File: src/rtl/control_lectura_buffer_pkg.sv
// Shared definitions for the pixel-buffer fetch sequencer: frame geometry
// defaults and the FSM state encoding.
package control_lectura_buffer_pkg;

    localparam int PIXELS_PER_WORD    = 4;
    localparam int IMG_COLS           = 320;
    localparam int IMG_ROWS           = 240;
    localparam int DEFAULT_IMG_WORDS  = (IMG_COLS * IMG_ROWS) / PIXELS_PER_WORD;
    localparam int DEFAULT_ADDR_WIDTH = 18;

    // Fetch sequencer states
    typedef enum logic [2:0] {
        ST_IDLE  = 3'd0,
        ST_CHECK = 3'd1,
        ST_READ  = 3'd2,
        ST_SAVE  = 3'd3,
        ST_FIN   = 3'd4
    } state_t;

endpackage

File: src/rtl/control_lectura_buffer.sv
// Fetch sequencer: reads IMG_WORDS consecutive words from image memory and
// pushes each into the pixel buffer, one outstanding read at a time, only
// when the buffer reports space. All outputs are Moore decodes of registers.
//
// Handshakes:
//   memory side : mem_rd_req is held high with a stable mem_addr until the
//                 cycle mem_rd_ack is sampled high; mem_data_in is captured
//                 in that same cycle.
//   buffer side : save_mem_data is a one-cycle strobe with memory_data
//                 stable; space_available is re-sampled in CHECK before
//                 every read, so the buffer must update it by the cycle
//                 after a save.
module control_lectura_buffer
    import control_lectura_buffer_pkg::*;
#(
    parameter int                    ADDR_WIDTH = DEFAULT_ADDR_WIDTH,
    parameter logic [ADDR_WIDTH-1:0] BASE_ADDR  = '0,
    parameter int                    IMG_WORDS  = DEFAULT_IMG_WORDS
) (
    input  logic                  clk,
    input  logic                  reset,
    input  logic                  start,
    input  logic                  abort,
    output logic [ADDR_WIDTH-1:0] mem_addr,
    output logic                  mem_rd_req,
    input  logic                  mem_rd_ack,
    input  logic [31:0]           mem_data_in,
    output logic [31:0]           memory_data,
    output logic                  save_mem_data,
    input  logic                  space_available,
    output logic                  busy,
    output logic                  done
);

    localparam int                CNT_W     = $clog2(IMG_WORDS + 1);
    localparam logic [CNT_W-1:0]  LAST_WORD = CNT_W'(IMG_WORDS - 1);

    state_t                state_q;
    state_t                state_d;
    logic [ADDR_WIDTH-1:0] addr_q;
    logic [CNT_W-1:0]      count_q;
    logic [31:0]           data_q;

    // State register
    always_ff @(posedge clk) begin
        if (!reset) begin
            state_q <= ST_IDLE;
        end else begin
            state_q <= state_d;
        end
    end

    // Next-state logic; abort is only honoured at word boundaries (CHECK/SAVE)
    always_comb begin
        state_d = state_q;
        case (state_q)
            ST_IDLE: begin
                if (start) state_d = ST_CHECK;
            end
            ST_CHECK: begin
                if (abort)                state_d = ST_FIN;
                else if (space_available) state_d = ST_READ;
            end
            ST_READ: begin
                if (mem_rd_ack) state_d = ST_SAVE;
            end
            ST_SAVE: begin
                if (count_q == LAST_WORD || abort) state_d = ST_FIN;
                else                               state_d = ST_CHECK;
            end
            ST_FIN: begin
                state_d = ST_IDLE;
            end
            default: begin
                state_d = ST_IDLE;
            end
        endcase
    end

    // Address counter, word counter and captured read data
    always_ff @(posedge clk) begin
        if (!reset) begin
            addr_q  <= BASE_ADDR;
            count_q <= '0;
            data_q  <= '0;
        end else begin
            case (state_q)
                ST_IDLE: begin
                    if (start) begin
                        addr_q  <= BASE_ADDR;
                        count_q <= '0;
                    end
                end
                ST_READ: begin
                    if (mem_rd_ack) data_q <= mem_data_in;
                end
                ST_SAVE: begin
                    // Address wraps naturally; count never exceeds IMG_WORDS
                    addr_q  <= addr_q + 1'b1;
                    count_q <= count_q + 1'b1;
                end
                default: begin
                end
            endcase
        end
    end

    // Moore output decode
    always_comb begin
        mem_rd_req    = (state_q == ST_READ);
        save_mem_data = (state_q == ST_SAVE);
        busy          = (state_q != ST_IDLE);
        done          = (state_q == ST_FIN);
        mem_addr      = addr_q;
        memory_data   = data_q;
    end

endmodule

File: config.mk
export PLATFORM = ihp-sg13g2
export DESIGN_NAME = control_lectura_buffer
export DESIGN_NICKNAME = d
export VERILOG_FILES = /design/src/rtl/control_lectura_buffer_pkg.sv /design/src/rtl/control_lectura_buffer.sv
export SDC_FILE = /design/constraint.sdc
export NUM_CORES = 1
export LEC_CHECK = 0
export ABC_AREA = 0
export BUFFER_PORTS_ARGS = -buffer_cell sg13g2_buf_2
export CAP_MARGIN = 20
export CORE_MARGIN = 25
export CORE_UTILIZATION = 55
export CTS_BUF_LIST = sg13g2_buf_4 sg13g2_buf_8
export CTS_CLUSTER_DIAMETER = 40
export CTS_CLUSTER_SIZE = 6
export DETAILED_ROUTE_END_ITERATION = 7
export GPL_TIMING_DRIVEN = 0
export PLACE_DENSITY = 0.87
export SKIP_LAST_GASP = 1
export SYNTH_ARGS = -nofsm -noshare
export SYNTH_HDL_FRONTEND = slang
export SYNTH_SLANG_ARGS = --single-unit
export TNS_END_PERCENT = 1
File: constraint.sdc
create_clock -name clk -period 1.8 [get_ports clk]
set_input_delay 0.27 -clock clk [delete_from_list [all_inputs] [get_ports clk]]
set_output_delay 0.27 -clock clk [all_outputs]
set_load 0.05 [all_outputs]
==> results of run 1 <==
==> worst paths after layout <==
kind / start / end / slack [ps] / depth (start not counted)
max: state_q[1] / save_mem_data / 140 / 7
min: abort / state_q[1] / 170 / 4
max reg2reg: state_q[0] / mem_addr[15] / 230 / 10
min reg2reg: count_q[12] / count_q[12] / 310 / 2
==> worst reg2reg max path, stage delays in order, from the launching register on <==
cell      delay [ps]
dfrbpq_1         180
buf_8             80
buf_2            110
and2_1           150
a221oi_1         170
buf_2            110
buf_1            190
buf_8            130
buf_1            150
a22oi_1          110
o21ai_1           50
==> routing by layer <==
| layer | routed length, um | global-route usage (%) |
|---|---|---|
| Metal5 | 14 | 0 |
| Metal2 | 7990 | 21.0 |
| Metal4 | 439 | 0 |
| Metal3 | 5490 | 10.5 |
==> layout make-up <==
cell class              instances  area (um2)
inverters                      13        70.8
plain buffers                  23         276
tie cells                      68         494
repair buffers                112         989
flip-flops and latches         68        3330
clock buffers                  17         392
multi-input cells             262        2840
clock inverters                12        65.3
fillers                       526        3020
==> logic make-up after synthesis <==
| group | synth area share [%] |
|---|---|
| AOI/OAI and AO/OA | 9.70 |
| DFF | 51.0 |
| and+or+nand+nor | 24.2 |
| muxes | 9.17 |
| buffers and inverters | 5.31 |
| xor gates and xnor gates | 0.445 |
| other | 0.111 |
==> through the flow <==
step           setup WS (ps)  cells  TNS [ps]
3_3_place_gp             479    525         0
5_1_grt                -10.5    575     -10.5
3_5_place_dp            76.2    545         0
2_1_floorplan            625    434         0
6_report                 138    575         0
4_1_cts                 57.7    574         0
==> cell usage in the layout (no fill, tap or decap), types with 4 or more instances in the layout <==
cell type	n
o21ai_1	17
a21oi_1	30
nand2_1	17
nand2b_1	9
buf_8	20
nor2_1	18
mux2_1	33
a22oi_1	7
buf_4	6
buf_2	101
nor4_1	7
nand4_1	13
nor2b_1	4
buf_1	25
nand3_1	21
a21o_1	8
inv_1	25
nor3_1	6
tiehi	68
dfrbpq_1	68
nand3b_1	12
and2_1	37
==> where the power goes <==
group	internal, mW	switching (mW)	total [mW]
registers	2.06	0.00715	2.07
logic	0.0750	0.112	0.187
clock network	0.689	0.432	1.12
==> registers in the layout, indices dropped and copies added, names as in the netlist <==
name / flops
memory_data: 32
mem_addr: 18
count_q: 15
state_q: 3
==> timing repair <==
| action | CTS | global route |
|---|---|---|
| setup buffers | 0 | 1 |
| endpoints found under the setup margin | 1 | 1 |
| resized for setup | 2 | 2 |
| pin swaps | 0 | 1 |
==> impl_metrics.json, run 1 <==
{
  "globalRouteOverflowTotal": 0,
  "place.gp.congestion": 0.542,
  "post-route-util_pct": 73.7,
  "taps": 0,
  "synth_most_common_cell": "dfrbpq_1",
  "track_usage_pct": 7.57,
  "grt_pass1_vias": 3257,
  "synthTopCellsByArea": "dfrbpq_1 (51%), mux2_1 (9.2%), and2_1 (5.1%), a21oi_1 (4.2%), nand3_1 (2.9%)",
  "cp.arrival_ps": 1390,
  "clk_pin_slew_ps": 30,
  "layout-drive-gt1-share_pct": 23.3,
  "ant_nets": 0,
  "crit_chain": "buf_8 > buf_2 > nand3b_1 > inv_1 > buf_1 > buf_2 > buf_4",
  "synth_top_cell_by_area": "dfrbpq_1",
  "slowest_stage": "dfrbpq_1",
  "ys_ff_latch": 68,
  "netlist_area_um2": 6530,
  "synth.distinct_cells": 34,
  "core-area_um2": 11500,
  "violations": "max-fanout violations",
  "avgSynthCellArea_um2": 17.8,
  "max_freq_ghz": 0.602,
  "hold_path.class": "in2reg",
  "chipWidth_um": 159,
  "cp-end-kind": "primary output",
  "antenna_found_initial": 0,
  "leakage_nw": 240,
  "hold_viol": 0,
  "drt_iter0_markers": 193,
  "yosysTopAreaCellShare_pct": 51.0,
  "critPathTopFamily": "buffers and inverters",
  "grt_max_degree": 17,
  "crit_path_start_kind": "register",
  "routedWlPerCell_um": 24.2,
  "cp_max_fo": 8,
  "crit_buf_inv": 6,
  "post-route-period-util_pct": 92.3,
  "worst-endpoint-required_ps": 1530,
  "vias": 3249,
  "cts_hold_buffers": 0,
  "status": "finished with violations",
  "drc": 0,
  "num_antenna_cells": 0,
  "synth_common_cells": "dfrbpq_1 (68), and2_1 (37), mux2_1 (33)",
  "die_y_um": 159,
  "clk_latency_ps": 330,
  "clock-root-buffer": "buf_4",
  "tightest_slew_ps": 317,
  "rows": 28,
  "cp_slowest_stage_delay_ps": 200,
  "drv_fanout": 1,
  "criticalPathCategory": "reg2out",
  "io_buffers": 91,
  "grt_pass1_wl_um": 21800,
  "yosysWarningCount": 1,
  "totalWireLength_um": 13900,
  "finalSetupViolCount": 0,
  "cts_tree": "built",
  "viasPerCell": 5.65,
  "total_power_mw": 3.38,
  "synth-seq-area-share_pct": 51.0,
  "holdWs_ps": 170,
  "area_growth_pct": 29.6,
  "start_util_pct": 56.9,
  "postLayoutCellArea_um2": 8460,
  "maxCapViolations": 0,
  "skew_ps": 2.96,
  "synthFlopType": "dfrbpq_1",
  "cts_buffers": 17,
  "io_pins": 92,
  "die_area_um2": 25300,
  "synthCells": 367,
  "place_hpwl_um": 11100,
  "crit_top_cell": "buf_2",
  "dr.pass1.iters": 4,
  "h-tree-depth": 4,
  "numClockSinks": 68,
  "min_period_ps": 1660,
  "peakVddDrop_mv": 5.88,
  "powerDensity_nw_per_um2": 399,
  "placed_area_um2": 7990,
  "drv_slew": 0,
  "nets": 603,
  "slew_headroom_pct": 87.4,
  "cts_buffer_depth": 2
}
Note: power is estimated with default switching activity, not from simulation.
==> run 2, diff against run 1 <==
--- a/config.mk
+++ b/config.mk
@@ -9,13 +9,13 @@
 export BUFFER_PORTS_ARGS = -buffer_cell sg13g2_buf_2
 export CAP_MARGIN = 20
 export CORE_MARGIN = 25
-export CORE_UTILIZATION = 55
+export CORE_UTILIZATION = 40
 export CTS_BUF_LIST = sg13g2_buf_4 sg13g2_buf_8
 export CTS_CLUSTER_DIAMETER = 40
 export CTS_CLUSTER_SIZE = 6
 export DETAILED_ROUTE_END_ITERATION = 7
 export GPL_TIMING_DRIVEN = 0
-export PLACE_DENSITY = 0.87
+export PLACE_DENSITY = 0.68
 export SKIP_LAST_GASP = 1
 export SYNTH_ARGS = -nofsm -noshare
 export SYNTH_HDL_FRONTEND = slang
==> run 2 against run 1 <==
Effect of this change: the flow still finishes with violations (max-fanout violations); critical path type unchanged; die area grew 25%; largest cell class unchanged; global-route usage is 1.6 points lower; via count fell by 5.0%.
==> impl_metrics.json, run 2 (synthesis gave the netlist of run 1 again) <==
{
  "cp_max_fo": 8,
  "cts_hold_buffers": 0,
  "drv_slew": 0,
  "clk_latency_ps": 330,
  "place.gp.congestion": 0.552,
  "skew_ps": 6.31,
  "worst-endpoint-required_ps": 1530,
  "drv_fanout": 1,
  "criticalPathCategory": "reg2out",
  "status": "finished with violations",
  "chipWidth_um": 178,
  "drt_iter0_markers": 155,
  "post-route-util_pct": 53.3,
  "violations": "max-fanout violations",
  "io_pins": 92,
  "critPathTopFamily": "buffers and inverters",
  "min_delay_path_depth": 3,
  "grt_pass1_vias": 3166,
  "cp_num_cells": 7,
  "n_fill_cell": 922,
  "crit_path_start_kind": "register",
  "grt_pass1_wl_um": 21100,
  "finalSetupViolCount": 0,
  "largest_reg_flops": 32,
  "die_area_um2": 31600,
  "slew_headroom_pct": 87.1,
  "routedWlPerCell_um": 24.1,
  "peakVddDrop_mv": 7.21,
  "core-area_um2": 15900,
  "slowest_stage": "dfrbpq_1",
  "clk_pin_slew_ps": 30,
  "viasPerCell": 5.37,
  "hold_path.class": "in2reg",
  "r2r_cells": 10,
  "rsz0062_at_grt": "false",
  "crit_buf_inv": 6,
  "vias": 3087,
  "start_util_pct": 41.1,
  "globalRouteOverflowTotal": 0,
  "die_y_um": 178,
  "cts_tree": "built",
  "area_growth_pct": 29.6,
  "cp_slowest_stage_delay_ps": 200,
  "crit_top_cell": "buf_2",
  "cp.arrival_ps": 1350,
  "grt_max_degree": 17,
  "tightest_slew_ps": 322,
  "taps": 0,
  "track_usage_pct": 5.98,
  "numClockSinks": 68,
  "min_period_ps": 1620,
  "tns_ps": 0,
  "dr.pass1.iters": 4,
  "clock-root-buffer": "buf_4",
  "cts_buffer_depth": 2,
  "hold_viol": 0,
  "final_common_cell": "buf_2",
  "rows": 33,
  "cts_buffers": 17,
  "post-route-period-util_pct": 89.8,
  "max_freq_ghz": 0.618,
  "drc": 0,
  "leakage_nw": 505,
  "num_antenna_cells": 0,
  "h-tree-depth": 4,
  "nets": 603,
  "totalWireLength_um": 13900,
  "cp-end-kind": "primary output",
  "layout_common_cells": "buf_2 (101), dfrbpq_1 (68), tiehi (68)",
  "place_hpwl_um": 11000,
  "maxCapViolations": 0,
  "route.metal3.wl_um": 5850,
  "io_buffers": 91,
  "metal2_length_um": 7880,
  "antenna_found_initial": 0,
  "ant_nets": 0,
  "route.metal4.wl_um": 130,
  "crit_chain": "buf_8 > buf_2 > nand3b_1 > inv_1 > buf_1 > buf_2 > buf_4",
  "layout-drive-gt1-share_pct": 23.3,
  "powerDensity_nw_per_um2": 401
}
[run 2: cell type report]
class	instances	area, um2	area share [%]
timing repair buffer	112	989	11.7
tie	68	494	5.83
inverter	13	70.8	0.836
clock buffer	17	392	4.63
clock inverter	12	65.3	0.772
sequential	68	3330	39.4
buffer	23	276	3.26
multi-input combinational	262	2840	33.6
[run 2: path summary, 6_finish.rpt]
kind / from / endpoint / slack (ps)
max: state_q[1] / save_mem_data / 180
min: abort / state_q[0] / 180
max reg2reg: state_q[0] / mem_addr[15] / 240
min reg2reg: count_q[12] / count_q[12] / 310
[run 2: power by group]
part           switching [mW]  internal [mW]
clock network           0.443          0.689
registers             0.00715           2.06
logic                   0.110         0.0750
[run 2: tightest hold or removal path, delay by kind of cell]
family / cells / cell delay, ps
compound gates: 2 / 140
buf+inv: 1 / 60
[run 2: timing repair]
action                     in CTS  in global routing
cloned                          0                  0
setup endpoints to repair       1                  1
pin swaps                       0                  1
setup buffers                   1                  0
gates resized for setup         0                  4
[run 2: metrics by stage]
stage | hold WS (ps) | power (mW) | setup WS, ps | instances | area, um2
after floorplan | 269 | 2.21 | 625 | 434 | 7010
after global placement | 284 | 2.27 | 442 | 525 | 7840
after detailed placement | 300 | 2.28 | 15.2 | 545 | 7990
after CTS | 164 | 3.42 | 3.25 | 575 | 8450
after global routing | 169 | 3.50 | 53.9 | 575 | 8460
final | 178 | 3.39 | 183 | 575 | 8460
[run 2: routing by layer]
layer	up-vias	part of all wire (%)	track usage [%]
Metal1	1692	-	-
Metal2	1356	57	15.5
Metal3	39	42	9.17
Metal4	0	0.94	0
Metal5	-	0	0
==> run 3, diff against run 2 <==
--- a/config.mk
+++ b/config.mk
@@ -11,7 +11,7 @@
 export CORE_MARGIN = 25
 export CORE_UTILIZATION = 40
 export CTS_BUF_LIST = sg13g2_buf_4 sg13g2_buf_8
-export CTS_CLUSTER_DIAMETER = 40
+export CTS_CLUSTER_DIAMETER = 100
 export CTS_CLUSTER_SIZE = 6
 export DETAILED_ROUTE_END_ITERATION = 7
 export GPL_TIMING_DRIVEN = 0
==> constraint.sdc (replaced) <==
create_clock -name clk -period 1.8 [get_ports clk]
set_input_delay 0.18 -clock clk [delete_from_list [all_inputs] [get_ports clk]]
set_output_delay 0.18 -clock clk [all_outputs]
set_load 0.05 [all_outputs]
==> run 3 against run 2 <==
Effect of this change: the flow still finishes with violations (max-fanout violations); utilization hardly changed; register-to-register slack worse by 60 ps; die area stayed put; power hardly changed; clock power hardly changed; first-iteration DRC count is 1.9% higher; hold slack worse by 91 ps; combinational power hardly changed; sequential share of layout area hardly changed; largest power group unchanged.
==> impl_metrics.json, run 3 (synthesis gave the netlist of run 1 again) <==
{
  "track_usage_pct": 5.98,
  "nets": 604,
  "cp_slowest_stage_delay_ps": 210,
  "crit_buf_inv": 6,
  "totalWireLength_um": 13900,
  "cp_max_fo": 8,
  "cts_tree": "built",
  "crit_path_start": "state_q[0]",
  "clock-root-buffer": "buf_4",
  "drc": 0,
  "area_growth_pct": 29.6,
  "clk_latency_ps": 330,
  "skew_ps": 6.05,
  "min_period_ps": 1650,
  "rsz0062_at_grt": "false",
  "chipWidth_um": 178,
  "regArea_um2": 3330,
  "status": "finished with violations",
  "clk_pin_slew_ps": 30,
  "switching_share_pct": 16.6,
  "worst-endpoint-required_ps": 1620,
  "drt_iter0_markers": 158,
  "criticalPathCategory": "reg2out",
  "hold_start": "abort",
  "power_switching_mw": 0.562,
  "vias": 3095,
  "antenna_found_initial": 0,
  "num_antenna_cells": 0,
  "cts_buffers": 17,
  "n_fill_cell": 921,
  "ant_nets": 0,
  "place_hpwl_um": 11000,
  "taps": 0,
  "largest_reg_flops": 32,
  "tightest_slew_ps": 324,
  "slowest_stage": "nand3b_1",
  "layout_common_cells": "buf_2 (100), dfrbpq_1 (68), tiehi (68)",
  "drv_fanout": 1,
  "rows": 33,
  "hold_path.class": "in2reg",
  "cp.arrival_ps": 1470,
  "crit_path_start_kind": "register",
  "cp-end-kind": "primary output",
  "start_util_pct": 41.1,
  "routedWlPerCell_um": 24.1,
  "layout-drive-gt1-share_pct": 22.9,
  "multiInputGateArea_um2": 2840,
  "hold_viol": 0,
  "final_common_cell": "buf_2",
  "post-route-period-util_pct": 91.5,
  "globalRouteOverflowTotal": 0,
  "grt_max_degree": 17,
  "leakage_nw": 505,
  "tns_ps": 0,
  "place.gp.congestion": 0.552,
  "cts_hold_buffers": 0,
  "seqPwrFrac_pct": 61.1,
  "cts_buffer_depth": 2,
  "io_pins": 92,
  "drv_slew": 0,
  "powerDensity_nw_per_um2": 401,
  "violations": "max-fanout violations",
  "numClockSinks": 68,
  "crit_chain": "buf_8 > buf_1 > nand3b_1 > inv_1 > buf_1 > buf_2 > buf_2",
  "clock_power_share_pct": 33.4,
  "die_area_um2": 31600,
  "finalSetupViolCount": 0,
  "p_int_mw": 2.83,
  "slew_headroom_pct": 87.1,
  "h-tree-depth": 4,
  "grt_pass1_vias": 3159,
  "die_y_um": 178,
  "core-area_um2": 15900,
  "holdWs_ps": 87.0,
  "p_comb_share_pct": 5.5,
  "grt_pass1_wl_um": 21100,
  "max_freq_ghz": 0.607,
  "dr.pass1.iters": 4,
  "viasPerCell": 5.37,
  "rrSetupSlack_ps": 180,
  "timing.rr.start": "state_q[0]",
  "peakVddDrop_mv": 7.21,
  "critPathTopFamily": "buffers and inverters",
  "maxCapViolations": 0,
  "io_buffers": 91
}
-- run 3: cell count changes in the layout (fill, tap and decap cells not counted), sizes merged --
cell	delta
buf	+1
-- run 3: worst reg2reg max path: stages (launching register included) --
cell and delay (ps):
dfrbpq_1 180, buf_8 80, buf_1 140, and2_1 170, a221oi_1 160, buf_2 110, buf_1 190, buf_8 130
buf_1 170, a22oi_1 110, o21ai_1 50
-- run 3: cell type report --
cell class / instances / area share (%)
clock buffer: 17 / 4.63
tie: 68 / 5.83
sequential: 68 / 39.4
clock inverter: 12 / 0.772
buffer: 23 / 3.26
multi-input combinational: 262 / 33.6
inverter: 13 / 0.837
timing repair buffer: 113 / 11.7
-- run 3: power groups by stage --
stage,clock [mW],combinational (mW),sequential (mW)
after floorplan,0,0.0958,2.11
after global placement,0,0.174,2.09
after detailed placement,0,0.184,2.09
after CTS,1.16,0.185,2.07
after global routing,1.23,0.203,2.07
final,1.13,0.185,2.07
-- run 3: timing repair --
item,CTS,global route
resized for setup,0,1
setup buffers,0,2
endpoints found under the setup margin,0,1
-- run 3: final timing paths --
path,to,depth (start not counted)
max reg2reg,mem_addr[15],10
max,save_mem_data,7
min reg2reg,count_q[12],2
min,state_q[0],3
-- run 3: per-layer routing --
metal	routed length, um	share of wire, %	GRT usage [%]	up-vias
Metal2	7920	57	15.5	1361
Metal4	113	0.81	0	0
Metal1	-	-	-	1696
Metal3	5850	42	9.16	38
Metal5	0	0	0	-
-- run 3: metrics by stage --
| stage | total power [mW] | worst slack [ps] | cells | util, % | instance area (um2) |
|---|---|---|---|---|---|
| after floorplan | 2.21 | 625 | 434 | - | 7010 |
| after global placement | 2.27 | 532 | 525 | 49.4 | 7840 |
| after detailed placement | 2.28 | 105 | 545 | 50.3 | 7990 |
| after CTS | 3.42 | 46.9 | 574 | 53.2 | 8440 |
| after global routing | 3.50 | 20.8 | 576 | 53.3 | 8460 |
| final | 3.39 | 154 | 576 | 53.3 | 8460 |
